### src/rtl/alu_arbiter_if.sv
// Requester, ALU-side and response signals of alu_arbiter bundled into one interface.
// The slave modport is the arbiter's view; master is the fabric/ALU/consumer side.
interface alu_arbiter_if #(
  parameter int unsigned NUM_REQ = 4,
  parameter int unsigned ID_W    = $clog2(NUM_REQ)
);
  logic [NUM_REQ-1:0]   req_valid;
  logic [NUM_REQ-1:0]   req_ready;
  logic [NUM_REQ*4-1:0] req_a;
  logic [NUM_REQ*4-1:0] req_b;
  logic [NUM_REQ*2-1:0] req_op;
  logic [3:0]           alu_a;
  logic [3:0]           alu_b;
  logic [1:0]           alu_opcode;
  logic [4:0]           alu_c;
  logic                 rsp_valid;
  logic                 rsp_ready;
  logic [4:0]           rsp_data;
  logic [ID_W-1:0]      rsp_id;

  modport slave (
    input  req_valid, req_a, req_b, req_op, alu_c, rsp_ready,
    output req_ready, alu_a, alu_b, alu_opcode, rsp_valid, rsp_data, rsp_id
  );

  modport master (
    output req_valid, req_a, req_b, req_op, alu_c, rsp_ready,
    input  req_ready, alu_a, alu_b, alu_opcode, rsp_valid, rsp_data, rsp_id
  );
endinterface

### src/rtl/alu_arbiter.sv
// Round-robin arbiter sharing one registered 4-bit ALU among NUM_REQ requesters.
// Define ALU_ARBITER_STATS_EN to add the op_count and busy outputs.
module alu_arbiter #(
  parameter int unsigned NUM_REQ = 4,
  parameter int unsigned ID_W    = $clog2(NUM_REQ),
  parameter int unsigned ALU_LAT = 1
) (
  input  logic         clk,
  input  logic         rst,
`ifdef ALU_ARBITER_STATS_EN
  output logic [15:0]  op_count,
  output logic         busy,
`endif
  alu_arbiter_if.slave bus
);
  localparam int unsigned LAT_W = (ALU_LAT > 1) ? $clog2(ALU_LAT) : 1;

  localparam logic [1:0] IDLE = 2'd0;
  localparam logic [1:0] EXEC = 2'd1;
  localparam logic [1:0] CAPT = 2'd2;
  localparam logic [1:0] RESP = 2'd3;

  logic [1:0]         state;
  logic [1:0]         state_nxt;
  logic [ID_W-1:0]    rr_ptr;
  logic [ID_W-1:0]    winner;
  logic [ID_W-1:0]    winner_inc;
  logic [LAT_W-1:0]   lat_cnt;
  logic [NUM_REQ-1:0] rot;
  logic               found;
  logic               accept;
  logic [3:0]         sel_a;
  logic [3:0]         sel_b;
  logic [1:0]         sel_op;
  int unsigned        off;
  int unsigned        sum;

  // Rotate valids so bit 0 is the requester at rr_ptr, then take the lowest set bit.
  always_comb begin
    rot   = NUM_REQ'({bus.req_valid, bus.req_valid} >> rr_ptr);
    found = |rot;
    off   = 0;
    for (int j = NUM_REQ - 1; j >= 0; j--) begin
      if (rot[j]) off = j;
    end
    sum = 32'(rr_ptr) + off;
    if (sum >= NUM_REQ) sum = sum - NUM_REQ;
    winner     = ID_W'(sum);
    winner_inc = (sum == NUM_REQ - 1) ? '0 : ID_W'(sum + 1);
    accept     = (state == IDLE) && found;
  end

  // Winner's operands and the one-hot combinational accept.
  always_comb begin
    sel_a         = '0;
    sel_b         = '0;
    sel_op        = '0;
    bus.req_ready = '0;
    for (int i = 0; i < NUM_REQ; i++) begin
      if (winner == ID_W'(i)) begin
        sel_a            = bus.req_a[4*i +: 4];
        sel_b            = bus.req_b[4*i +: 4];
        sel_op           = bus.req_op[2*i +: 2];
        bus.req_ready[i] = accept;
      end
    end
  end

  always_comb begin
    state_nxt = state;
    case (state)
      IDLE:    if (found) state_nxt = EXEC;
      EXEC:    if (lat_cnt == '0) state_nxt = CAPT;
      CAPT:    state_nxt = RESP;
      RESP:    if (bus.rsp_ready) state_nxt = IDLE;
      default: state_nxt = IDLE;
    endcase
  end

  always_ff @(posedge clk) begin
    if (rst) state <= IDLE;
    else     state <= state_nxt;
  end

  // Operand issue, latency count and response capture.
  always_ff @(posedge clk) begin
    if (rst) begin
      rr_ptr         <= '0;
      lat_cnt        <= '0;
      bus.alu_a      <= '0;
      bus.alu_b      <= '0;
      bus.alu_opcode <= '0;
      bus.rsp_valid  <= 1'b0;
      bus.rsp_data   <= '0;
      bus.rsp_id     <= '0;
    end else begin
      case (state)
        IDLE: begin
          if (found) begin
            bus.alu_a      <= sel_a;
            bus.alu_b      <= sel_b;
            bus.alu_opcode <= sel_op;
            bus.rsp_id     <= winner;
            rr_ptr         <= winner_inc;
            lat_cnt        <= LAT_W'(ALU_LAT - 1);
          end
        end
        EXEC: if (lat_cnt != '0) lat_cnt <= lat_cnt - LAT_W'(1);
        CAPT: begin
          bus.rsp_data  <= bus.alu_c;
          bus.rsp_valid <= 1'b1;
        end
        RESP: if (bus.rsp_ready) bus.rsp_valid <= 1'b0;
        default: ;
      endcase
    end
  end

`ifdef ALU_ARBITER_STATS_EN
  // Saturating response counter and registered busy flag.
  always_ff @(posedge clk) begin
    if (rst) begin
      op_count <= '0;
      busy     <= 1'b0;
    end else begin
      busy <= (state_nxt != IDLE);
      if ((state == RESP) && bus.rsp_ready && (op_count != 16'hFFFF))
        op_count <= op_count + 16'd1;
    end
  end
`endif

endmodule

### src/flat_wrapper.sv
// flat-port wrapper written by rule: the top's interface ports become plain ports
module alu_arbiter_flat 
#(
  parameter int unsigned NUM_REQ = 4,
  parameter int unsigned ID_W    = $clog2(NUM_REQ),
  parameter int unsigned ALU_LAT = 1
)
  (clk, rst, bus_req_valid, bus_req_a, bus_req_b, bus_req_op, bus_alu_c, bus_rsp_ready, bus_req_ready, bus_alu_a, bus_alu_b, bus_alu_opcode, bus_rsp_valid, bus_rsp_data, bus_rsp_id);
  alu_arbiter_if #(.NUM_REQ(NUM_REQ), .ID_W(ID_W)) bus_i ();
  input  logic clk;
  input  logic rst;
  input wire logic [$bits(bus_i.req_valid)-1:0] bus_req_valid;
  input wire logic [$bits(bus_i.req_a)-1:0] bus_req_a;
  input wire logic [$bits(bus_i.req_b)-1:0] bus_req_b;
  input wire logic [$bits(bus_i.req_op)-1:0] bus_req_op;
  input wire logic [$bits(bus_i.alu_c)-1:0] bus_alu_c;
  input wire logic [$bits(bus_i.rsp_ready)-1:0] bus_rsp_ready;
  output wire logic [$bits(bus_i.req_ready)-1:0] bus_req_ready;
  output wire logic [$bits(bus_i.alu_a)-1:0] bus_alu_a;
  output wire logic [$bits(bus_i.alu_b)-1:0] bus_alu_b;
  output wire logic [$bits(bus_i.alu_opcode)-1:0] bus_alu_opcode;
  output wire logic [$bits(bus_i.rsp_valid)-1:0] bus_rsp_valid;
  output wire logic [$bits(bus_i.rsp_data)-1:0] bus_rsp_data;
  output wire logic [$bits(bus_i.rsp_id)-1:0] bus_rsp_id;
  assign bus_i.req_valid = bus_req_valid;
  assign bus_i.req_a = bus_req_a;
  assign bus_i.req_b = bus_req_b;
  assign bus_i.req_op = bus_req_op;
  assign bus_i.alu_c = bus_alu_c;
  assign bus_i.rsp_ready = bus_rsp_ready;
  assign bus_req_ready = bus_i.req_ready;
  assign bus_alu_a = bus_i.alu_a;
  assign bus_alu_b = bus_i.alu_b;
  assign bus_alu_opcode = bus_i.alu_opcode;
  assign bus_rsp_valid = bus_i.rsp_valid;
  assign bus_rsp_data = bus_i.rsp_data;
  assign bus_rsp_id = bus_i.rsp_id;
  alu_arbiter #(.NUM_REQ(NUM_REQ), .ID_W(ID_W), .ALU_LAT(ALU_LAT)) u_core (.clk(clk), .rst(rst), .bus(bus_i));
endmodule
### config.mk
export PLATFORM = asap7
export DESIGN_NAME = alu_arbiter_flat
export DESIGN_NICKNAME = d
export VERILOG_FILES = /design/src/rtl/alu_arbiter_if.sv /design/src/rtl/alu_arbiter.sv /design/src/flat_wrapper.sv
export SDC_FILE = /design/constraint.sdc
export NUM_CORES = 1
export LEC_CHECK = 0
export BUFFER_PORTS_ARGS = -buffer_cell BUFx2_ASAP7_75t_R
export CAP_MARGIN = 15
export CORE_MARGIN = 1.5
export CORE_UTILIZATION = 49
export CORNER = TC
export CTS_BUF_LIST = BUFx4_ASAP7_75t_R BUFx8_ASAP7_75t_R BUFx16f_ASAP7_75t_R
export CTS_CLUSTER_SIZE = 8
export DETAILED_ROUTE_END_ITERATION = 12
export GPL_ROUTABILITY_DRIVEN = 0
export GPL_TIMING_DRIVEN = 1
export PLACE_DENSITY = 0.78
export SYNTH_ARGS = -nofsm -noshare
export SYNTH_HDL_FRONTEND = slang
export SYNTH_SLANG_ARGS = --single-unit
### constraint.sdc
# times in ps, capacitances in fF
create_clock -name clk -period 300 [get_ports clk]
set_clock_uncertainty 20 [all_clocks]
set_input_delay 30 -clock clk [delete_from_list [all_inputs] [get_ports clk]]
set_output_delay 30 -clock clk [all_outputs]
set_load 2 [all_outputs]
==> results.cfg, run 1 <==
[grt]
global_route.usage.total = 0.0810
grt_remaining_overflow = 0
number_of_global_route_vias_before_repair = 2184
grt_use_m2 = 0.156
grt_util_m4 = 0.0175
grt_start_max_net_pins = 20
grt_first_pass_wirelength_mm = 1.02
m3_usage = 0.154
top_usage_layer = M2

[power]
cell_internal_pwr_w = 0.000203
power.ir.vdd_worst_mv = 2.36
power.switching_fraction = 0.328
seq_power_share = 0.358
power_density_nw_per_um2 = 9140
power.total_w = 0.000302
part_of_the_total_power_dissipated_in_the_clock_network = 0.159
power.net_switching_w = 0.0000991
power.leakage_nw = 28.3
power_frac_comb = 0.483

[cells_and_area]
regArea_um2 = 6.43
multi_input_gate_area_in_the_final_layout_um2 = 13.8
stdcell_count = 348
diodes = 0
drive_gt1_frac = 0.617
finalNetCount = 353
fill_cells = 218
area_delta_synth_final_pct = 46.1

[critical_path]
critical_path.cell_chain = BUFx6f -> NAND2x2 -> OA211x2 -> OA21x2 -> AND2x4 -> AND3x1 -> BUFx3
slowest_stage = DFFHQNx1_ASAP7_75t_R
critPathMaxStageDelay_ps = 60
required_time_reported_for_the_critical_path_endpoint_ps = 250
end_kind = primary output
cp_max_fo = 5
setup.worst_path.start_class = flip-flop
critPathKind = reg -> out
arrival_ps = 273

[synth]
synth.yosys.seq_area_share = 0.284
combinational_family_with_the_most_area_after_synthesis = compound AO/OA/AOI/OAI gates
synthesis.area_um2 = 22.6
postSynth.asyncResetShare = 0
synth_compound_gate_area_share = 0.401
synth_area_per_cell_um2 = 0.123
post_synth_num_cell_types = 31
share_of_synthesized_cell_area_in_full_adder_half_adder_and_majority_cells = 0
yosys_most_used_dff = DFFHQNx1_ASAP7_75t_R
post_synthesis_net_count = 236
synthMostInstantiatedCell = INVx1_ASAP7_75t_R
yosys.area.top_type = DFFHQNx1_ASAP7_75t_R
instance_count_of_the_mapped_netlist = 184
synth_common_cells = 28 x INVx1_ASAP7_75t_R, 22 x DFFHQNx1_ASAP7_75t_R, 20 x OA21x2_ASAP7_75t_R, 14 x AO21x1_ASAP7_75t_R
synth.top_cell.area_share = 0.284
share_of_the_synthesized_netlist_area_taken_by_xor_and_xnor_gates = 0
synth_warnings = 1
synth-simple-area-share = 0.203
ys_ff_latch = 22
synth.area.top_cells = DFFHQNx1_ASAP7_75t_R 28%, OA21x2_ASAP7_75t_R 9.0%, AO221x1_ASAP7_75t_R 6.5%, AO21x1_ASAP7_75t_R 5.4%, INVx1_ASAP7_75t_R 5.4%

[placed_design]
post-place-ws_ps = 19.6
count_of_input_and_output_buffers = 73
hpwlAfterDp_um = 468
dpl.cell_count = 298

[cts]
cts_max_level = 1
clkTransAtPathRegs_ps = 26
numClockSinks = 22
cts_tree = built
cts_made_buffers = 3
clk_path_buf_depth = 2
clockRootBuffer = BUFx4_ASAP7_75t_R
clock_latency_ps = 53

[timing]
achievable-frequency_mhz = 3100
grt_setup_unrepaired = yes
fin_hold_ws_ps = 1.52
hold_viol_final = 0
final_setup_violation_count = 4
timing_worst_slew_pin_value_ps = 128
timing.slew.headroom = 0.601
final_min_period_over_clock_period = 1.08
setup_slack_ps = -22.8
timing.final.crit_period_ps = 323
slew_violations = 0
totalNegativeSetupSlack_ps = -62.2

[floorplan]
fp-row-count = 24
die_width_um = 9.79
core-area_um2 = 43.7
die_area_um2 = 95.8
floorplan.io_pins = 74
floorplan.die.height_um = 9.79
initial_core_util = 0.516

[detailed_routing]
wire_per_inst_um = 1.85
drc = 0
1st_pass_router_iterations = 4
ant_nets = 0
viasPerCell = 6.59
initialDrtViolationCount = 30
routed_wl_um = 644
num_vias = 2294

[min_path]
class_of_the_most_critical_hold_timing_path = in -> reg

[status]
violations = negative setup slack
run_status = complete, but fails checks

[job]
drv_cap = 0
registers in the layout (all words and copies together), names as in the netlist:
register and flops:
u_core.bus.rsp_id 2, u_core.bus.alu_b 4, u_core.state 2, u_core.rr_ptr 2, u_core.bus.rsp_valid 1, u_core.bus.alu_opcode 2
u_core.bus.rsp_data 5, u_core.bus.alu_a 4
power by group through the flow:
stage / sequential [W] / combinational [W] / clock [W]
3_3_place_gp: 0.000111 / 0.000122 / 0
2_1_floorplan: 0.000111 / 0.0000932 / 0
4_1_cts: 0.000108 / 0.000144 / 0.0000489
6_report: 0.000108 / 0.000146 / 0.0000480
5_1_grt: 0.000108 / 0.000152 / 0.0000508
3_5_place_dp: 0.000111 / 0.000123 / 0
metrics by stage:
step | area (µm²) | util
final | 33.0 | 0.754
after global placement | 28.7 | 0.655
after CTS | 32.9 | 0.752
after global routing | 33.0 | 0.754
after detailed placement | 28.7 | 0.655
after floorplan | 22.6 | -
metal layers:
layer / wire length, µm / up-vias
M2: 216 / 1156
M7: 0 / -
M6: 0 / 0
M3: 285 / 163
M1: - / 901
M5: 93 / 2
M4: 48 / 72
cell type report:
class / instances / area share
Clock buffer: 3 / 0.00928
Inverter: 28 / 0.0376
Multi-Input combinational cell: 120 / 0.417
Sequential cell: 22 / 0.195
Clock inverter: 1 / 0.00221
Tap cell: 48 / 0.0424
Timing Repair Buffer: 126 / 0.297
layout by cell type, fill, tap and decap left out, types with 2 or more instances in the layout:
cell                  synthesis  routed
BUFx4f_ASAP7_75t_R            1       2
OR2x2_ASAP7_75t_R             4       4
BUFx3_ASAP7_75t_R             2      20
BUFx2_ASAP7_75t_R             8     101
AO221x1_ASAP7_75t_R          10      10
INVx1_ASAP7_75t_R            28      27
NAND2x1_ASAP7_75t_R           3       2
AND2x2_ASAP7_75t_R            9       8
BUFx6f_ASAP7_75t_R            3       3
AOI21x1_ASAP7_75t_R           2       2
AO22x1_ASAP7_75t_R            6       5
NOR2x1_ASAP7_75t_R            3       3
OA21x2_ASAP7_75t_R           20      20
OA31x2_ASAP7_75t_R            5       5
AO21x1_ASAP7_75t_R           14      14
AOI211x1_ASAP7_75t_R          3       3
AND3x1_ASAP7_75t_R            5       5
OR3x1_ASAP7_75t_R             8       8
DFFHQNx1_ASAP7_75t_R         22      21
AND4x1_ASAP7_75t_R           10      10
BUFx4_ASAP7_75t_R             0       3
OA211x2_ASAP7_75t_R           8       8
critical path: cells and delay by family, from the launching register on:
kind | cells | cell delay (ps)
compound gates | 2 | 54
flops | 1 | 60
simple gates | 3 | 57
buf+inv | 2 | 46
what timing repair did:
action / CTS / global route
setup buffers: 12 / 2
gates cloned: 1 / 0
pin swaps: 6 / 3
setup endpoints to repair: 4 / 9
endpoints found under the hold margin: 19 / 0
resized for setup: 14 / 3
hold buffers: 32 / 0
cell families after synthesis:
kind of cell    count (synthesis)
compound gates                 73
buf+inv                        42
flops                          22
simple gates                   47
path summary, 6_finish.rpt:
kind,endpoint,slack [ps],cells past startpoint,start
worst max-delay path,bus_req_ready[1],-23,7,u_core.rr_ptr[0]$_SDFFE_PP0P_
worst min-delay path,u_core.bus.alu_a[0]$_SDFFE_PP0P_,2,3,bus_req_a[8]
worst max register to register,u_core.rr_ptr[1]$_SDFFE_PP0P_,4,8,u_core.rr_ptr[0]$_SDFFE_PP0P_
worst min register to register,u_core.bus.rsp_id[1]$_SDFFE_PP0P_,40,1,u_core.bus.rsp_id[1]$_SDFFE_PP0P_
No activity file was read; power rests on OpenSTA's default activity.
==> run 2, diff against run 1 <==
--- a/config.mk
+++ b/config.mk
@@ -6,7 +6,7 @@
 export NUM_CORES = 1
 export LEC_CHECK = 0
 export BUFFER_PORTS_ARGS = -buffer_cell BUFx2_ASAP7_75t_R
-export CAP_MARGIN = 15
+export CAP_MARGIN = 20
 export CORE_MARGIN = 1.5
 export CORE_UTILIZATION = 49
 export CORNER = TC
==> constraint.sdc (replaced) <==
# times in ps, capacitances in fF
create_clock -name clk -period 300 [get_ports clk]
set_clock_uncertainty 20 [all_clocks]
set_input_delay 45 -clock clk [delete_from_list [all_inputs] [get_ports clk]]
set_output_delay 45 -clock clk [all_outputs]
set_load 2 [all_outputs]
==> run 2 against run 1 <==
The run still ends with negative setup slack unresolved. Utilization shrank 2.3 points. Clock power shrank 0.8%. Total power shrank 0.29%. Register-to-register slack gained 7 ps. Flip-flop and latch count is the same. Via count shrank 4.8%. Fmax shrank 4.4%. Die area is the same. Combinational power is essentially flat. Largest cell class unchanged.
==> results.cfg, run 2 (synthesized netlist as in run 1, its figures left out) <==
[critical_path]
timing.critical_path.max_delay_family = compound AO/OA/AOI/OAI gates
cp_num_buf_inv = 2
arrival_ps = 273
regToRegSetupSlack_ps = 11
required_time_reported_for_the_critical_path_endpoint_ps = 235
critPathMaxStageDelay_ps = 62
end_kind = primary output
critPathKind = reg -> out
worstRegToRegCells = 8
worst-path-stages = 7
setup.worst_path.start_class = flip-flop
timing.rr.end = u_core.bus.alu_b[1]$_SDFFE_PP0P_
cp_max_fo = 5
worst_r2r_startpoint = u_core.rr_ptr[0]$_SDFFE_PP0P_
critical_path.cell_chain = BUFx6f -> NAND2x2 -> OA211x2 -> OA21x2 -> AND2x4 -> AND3x1 -> BUFx3
slowest_stage = DFFHQNx1_ASAP7_75t_R

[grt]
grt_start_max_net_pins = 20
global_route.usage.total = 0.0764
number_of_global_route_vias_before_repair = 1966
grt_first_pass_wirelength_um = 957
grt_remaining_overflow = 0

[detailed_routing]
num_vias = 2184
initialDrtViolationCount = 35
drc = 0
viasPerCell = 6.64
ant_nets = 0
routed_wl_um = 629
1st_pass_router_iterations = 4
wire_per_inst_um = 1.91

[cells_and_area]
largest_registers = u_core.bus.rsp_data x5, u_core.bus.alu_a x4, u_core.bus.alu_b x4
diodes = 0
drive_gt1_frac = 0.587
leading_cell_type_in_the_layout_fill_and_taps_excluded = BUFx2_ASAP7_75t_R
regArea_um2 = 6.43
fill_cells = 253
area_delta_synth_final_pct = 41.6
registers.top_by_ff_count = u_core.bus.rsp_data
multi_input_gate_area_in_the_final_layout_um2 = 13.9
largest_register_ffs = 5
top_library_cells_by_usage_in_the_layout_fill_and_taps_aside = 79 x BUFx2_ASAP7_75t_R, 28 x INVx1_ASAP7_75t_R, 21 x BUFx3_ASAP7_75t_R, 21 x DFFHQNx1_ASAP7_75t_R, 20 x OA21x2_ASAP7_75t_R
finalNetCount = 334
finished_cell_area_um2 = 32.0

[timing]
grt_setup_unrepaired = yes
slew_violations = 0
totalNegativeSetupSlack_ps = -105
final_setup_violation_count = 4
timing.final.crit_period_ps = 338
timing.slew.headroom = 0.616
hold_viol_final = 0
timing_worst_slew_pin_value_ps = 123
final_min_period_over_clock_period = 1.13
achievable-frequency_mhz = 2960
setup_slack_ps = -37.8
fin_hold_ws_ps = 2.34

[status]
run_status = complete, but fails checks
violations = negative setup slack

[min_path]
worstHoldEndpoint = u_core.state[0]$_SDFFE_PP0P_
holdPathStages = 3
class_of_the_most_critical_hold_timing_path = in -> reg
hold_path_startpoint = bus_rsp_ready

[power]
power.total_w = 0.000301
power.ir.vdd_worst_mv = 2.25
power_density_nw_per_um2 = 9400
power.leakage_nw = 27.8

[cts]
clock_latency_ps = 53
cts_tree = built
cts_made_buffers = 3
numClockSinks = 22
cts_max_level = 1
clockRootBuffer = BUFx4_ASAP7_75t_R
clk_path_buf_depth = 2
clkTransAtPathRegs_ps = 26

[placed_design]
count_of_input_and_output_buffers = 73
placed_area_um2 = 29.4
hpwlAfterDp_um = 489

[job]
drv_cap = 0

[floorplan]
initial_core_util = 0.516
floorplan.die.height_um = 9.79
floorplan.io_pins = 74
core-area_um2 = 43.7
fp-row-count = 24
die_area_um2 = 95.8
die_width_um = 9.79
==> run 2: changes by cell type in the layout (fill, tap and decap cells not counted) <==
cell / delta
AND2x2_ASAP7_75t_R: -3
BUFx4f_ASAP7_75t_R: -2
BUFx2_ASAP7_75t_R: -22
BUFx3_ASAP7_75t_R: +1
INVx2_ASAP7_75t_R: -1
BUFx6f_ASAP7_75t_R: +4
INVx1_ASAP7_75t_R: +1
AND2x4_ASAP7_75t_R: +3
==> run 2: layout make-up <==
type / count / area share
Multi-Input combinational cell: 120 / 0.436
Sequential cell: 22 / 0.201
Tap cell: 48 / 0.0438
Timing Repair Buffer: 107 / 0.269
Inverter: 28 / 0.0383
Clock inverter: 1 / 0.00228
Clock buffer: 3 / 0.00957
==> run 2: layer usage <==
layer	vias to the layer above	track usage	wire, µm
M5	0	0.0603	83
M7	-	0	0
M6	0	0	0
M4	71	0.0167	55
M1	863	-	-
M3	165	0.136	276
M2	1085	0.163	213
==> run 2: stage by stage <==
stage | worst slack [ps] | cells | util
4_1_cts | -35.9 | 321 | 0.713
2_1_floorplan | 12.2 | 184 | -
6_report | -37.8 | 329 | 0.731
3_3_place_gp | 5.16 | 305 | 0.672
5_1_grt | -44.6 | 329 | 0.731
3_5_place_dp | 3.49 | 305 | 0.672
==> run 2: tightest hold or removal path, delay by kind of cell <==
family	cells	cell delay, ps
AOI/OAI and AO/OA	1	23
buffers and inverters	1	16
and+or+nand+nor	1	8
==> run 2: worst max-delay path by stage <==
stage | from | to | slack [ps]
after global routing | u_core.rr_ptr[0]$_SDFFE_PP0P_ | bus_req_ready[1] | -45
after global placement | bus_req_valid[1] | bus_req_ready[2] | 5
after CTS | u_core.rr_ptr[0]$_SDFFE_PP0P_ | bus_req_ready[1] | -36
final | u_core.rr_ptr[0]$_SDFFE_PP0P_ | bus_req_ready[1] | -38
after floorplan | u_core.rr_ptr[0]$_SDFFE_PP0P_ | bus_req_ready[1] | 12
after detailed placement | bus_req_valid[1] | bus_req_ready[2] | 3
==> run 2: what timing repair did <==
item,4_1_cts,5_1_grt
pin swaps,8,4
hold buffers,4,5
gates resized for setup,11,4
hold endpoints to repair,3,5
cloned,1,0
setup endpoints to repair,4,4
setup buffers,7,3
==> run 2: power breakdown <==
part | switching, W | internal [W] | total (W)
sequential | 0.00000459 | 0.000103 | 0.000107
clock | 0.0000280 | 0.0000196 | 0.0000476
combinational | 0.0000658 | 0.0000800 | 0.000146
total | 0.0000984 | 0.000202 | 0.000301
==> run 3, diff against run 2 <==
--- a/config.mk
+++ b/config.mk
@@ -16,6 +16,7 @@
 export GPL_ROUTABILITY_DRIVEN = 0
 export GPL_TIMING_DRIVEN = 1
 export PLACE_DENSITY = 0.78
+export SKIP_CTS_REPAIR_TIMING = 1
 export SYNTH_ARGS = -nofsm -noshare
 export SYNTH_HDL_FRONTEND = slang
 export SYNTH_SLANG_ARGS = --single-unit
==> run 3 against run 2 <==
The flow still finishes with violations (negative setup slack). Flip-flop and latch count unchanged. Count of clock-buffer cells in the layout unchanged. Hold slack got worse by 0.46 ps. Register-to-register slack improved by 3 ps. Non-clock buffer count decreased by 4. Total power decreased by 2.5%. Utilization decreased by 1.7 points. Via count decreased by 1.1%. Sequential share of layout area increased by 0.47 points. Fmax decreased by 0.73%. Combinational power decreased by 5%. Clock power about the same. Critical path type unchanged. Largest power group unchanged.
==> results.cfg, run 3 (synthesized netlist as in run 1, its figures left out) <==
[status]
run_status = complete, but fails checks
violations = negative setup slack

[cts]
clock_latency_ps = 53
clkTransAtPathRegs_ps = 26
numClockSinks = 22
cts_max_level = 1
clockRootBuffer = BUFx4_ASAP7_75t_R
clk_path_buf_depth = 2
cts_made_buffers = 3
cts_tree = built

[min_path]
holdPathStages = 3
hold_path_startpoint = bus_rsp_ready
worstHoldEndpoint = u_core.state[0]$_SDFFE_PP0P_
class_of_the_most_critical_hold_timing_path = in -> reg

[floorplan]
fp-row-count = 24
initial_core_util = 0.516
die_area_um2 = 95.8
floorplan.io_pins = 74
die_width_um = 9.79
core-area_um2 = 43.7
floorplan.die.height_um = 9.79

[critical_path]
slowest_stage = DFFHQNx1_ASAP7_75t_R
timing.critical_path.max_delay_family = buffers and inverters
regToRegSetupSlack_ps = 14
setup.worst_path.start_class = flip-flop
worstRegToRegCells = 8
worst_r2r_startpoint = u_core.rr_ptr[0]$_SDFFE_PP0P_
critical_path.cell_chain = BUFx6f -> BUFx3 -> AO21x1 -> NAND2x1 -> AO33x2 -> AND2x2 -> BUFx2
cp_max_fo = 5
critPathKind = reg -> out
required_time_reported_for_the_critical_path_endpoint_ps = 235
cp_num_buf_inv = 3
timing.rr.end = u_core.bus.alu_b[1]$_SDFFE_PP0P_
critPathMaxStageDelay_ps = 63
end_kind = primary output
arrival_ps = 275

[power]
power.switching_fraction = 0.329
power_density_nw_per_um2 = 9380
power.net_switching_w = 0.0000964
power.ir.vdd_worst_mv = 2.20
power_frac_comb = 0.470
seq_power_share = 0.367
part_of_the_total_power_dissipated_in_the_clock_network = 0.163
power.leakage_nw = 26.5
cell_internal_pwr_w = 0.000197

[timing]
final_setup_violation_count = 4
timing.final.crit_period_ps = 340
achievable-frequency_mhz = 2940
grt_setup_unrepaired = yes
timing_worst_slew_pin_value_ps = 124
slew_violations = 0
timing.slew.headroom = 0.612
setup_slack_ps = -40.3
totalNegativeSetupSlack_ps = -136
hold_viol_final = 0
final_min_period_over_clock_period = 1.13

[cells_and_area]
drive_gt1_frac = 0.581
stdcell_count = 325
largest_registers = u_core.bus.rsp_data x5, u_core.bus.alu_a x4, u_core.bus.alu_b x4
finalNetCount = 330
fill_cells = 258
area_delta_synth_final_pct = 38.4
largest_register_ffs = 5
diodes = 0
top_library_cells_by_usage_in_the_layout_fill_and_taps_aside = 81 x BUFx2_ASAP7_75t_R, 28 x INVx1_ASAP7_75t_R, 21 x DFFHQNx1_ASAP7_75t_R
multi_input_gate_area_in_the_final_layout_um2 = 13.8
postLayoutCoreUtil = 0.715
leading_cell_type_in_the_layout_fill_and_taps_excluded = BUFx2_ASAP7_75t_R
registers.top_by_ff_count = u_core.bus.rsp_data
regArea_um2 = 6.43

[detailed_routing]
1st_pass_router_iterations = 4
viasPerCell = 6.65
num_vias = 2161
routed_wl_um = 612
drc = 0
wire_per_inst_um = 1.88
initialDrtViolationCount = 32
ant_nets = 0

[grt]
grt_start_max_net_pins = 20
grt_first_pass_wirelength_um = 904
grt_remaining_overflow = 0
number_of_global_route_vias_before_repair = 1890
global_route.usage.total = 0.0724

[job]
drv_cap = 0

[placed_design]
hpwlAfterDp_um = 489
count_of_input_and_output_buffers = 73
dpl.cell_count = 305
## run 3: how the worst max path moves through the flow
stage / startpoint / endpoint / cells after the start
2_1_floorplan: u_core.rr_ptr[0]$_SDFFE_PP0P_ / bus_req_ready[1] / 6
3_3_place_gp: bus_req_valid[1] / bus_req_ready[2] / 7
3_5_place_dp: bus_req_valid[1] / bus_req_ready[2] / 7
4_1_cts: u_core.rr_ptr[1]$_SDFFE_PP0P_ / bus_req_ready[2] / 5
5_1_grt: u_core.rr_ptr[0]$_SDFFE_PP0P_ / bus_req_ready[1] / 7
6_report: u_core.rr_ptr[0]$_SDFFE_PP0P_ / bus_req_ready[0] / 7
## run 3: through the flow
stage / power, W / area (µm²) / setup WS, ps / hold slack, ps
after global routing: 0.000302 / 31.3 / -45.6 / 1.05
after detailed placement: 0.000239 / 29.4 / 3.49 / 38.9
after global placement: 0.000239 / 29.4 / 5.16 / 38.2
final: 0.000293 / 31.3 / -40.3 / 1.88
after CTS: 0.000284 / 29.8 / -52.4 / -16.6
after floorplan: 0.000204 / 22.6 / 12.2 / 19.7
## run 3: per-layer routing
metal | vias to the layer above | routed length, µm | track usage
M7 | - | 0 | 0
M6 | 0 | 0 | 0
M5 | 0 | 84 | 0.0607
M4 | 67 | 53 | 0.0167
M3 | 155 | 262 | 0.127
M2 | 1084 | 213 | 0.154
M1 | 855 | - | -
## run 3: cell type report
class / instances / area share
clock buffers: 3 / 0.00979
clock inverters: 1 / 0.00233
inverters: 28 / 0.0392
multi-input cells: 120 / 0.440
flip-flops and latches: 22 / 0.206
well taps: 48 / 0.0448
repair buffers: 103 / 0.258
## run 3: power groups by stage
| stage | registers (W) | logic, W | clock network [W] |
|---|---|---|---|
| finish | 0.000107 | 0.000138 | 0.0000478 |
| global route | 0.000108 | 0.000144 | 0.0000504 |
| CTS | 0.000107 | 0.000129 | 0.0000480 |
| detailed placement | 0.000111 | 0.000128 | 0 |
| global placement | 0.000111 | 0.000128 | 0 |
| floorplan | 0.000111 | 0.0000932 | 0 |
## run 3: tightest hold or removal path, delay by kind of cell
family,cells,cell delay [ps]
AOI/OAI and AO/OA,1,23
and+or+nand+nor,1,8
buffers and inverters,1,16
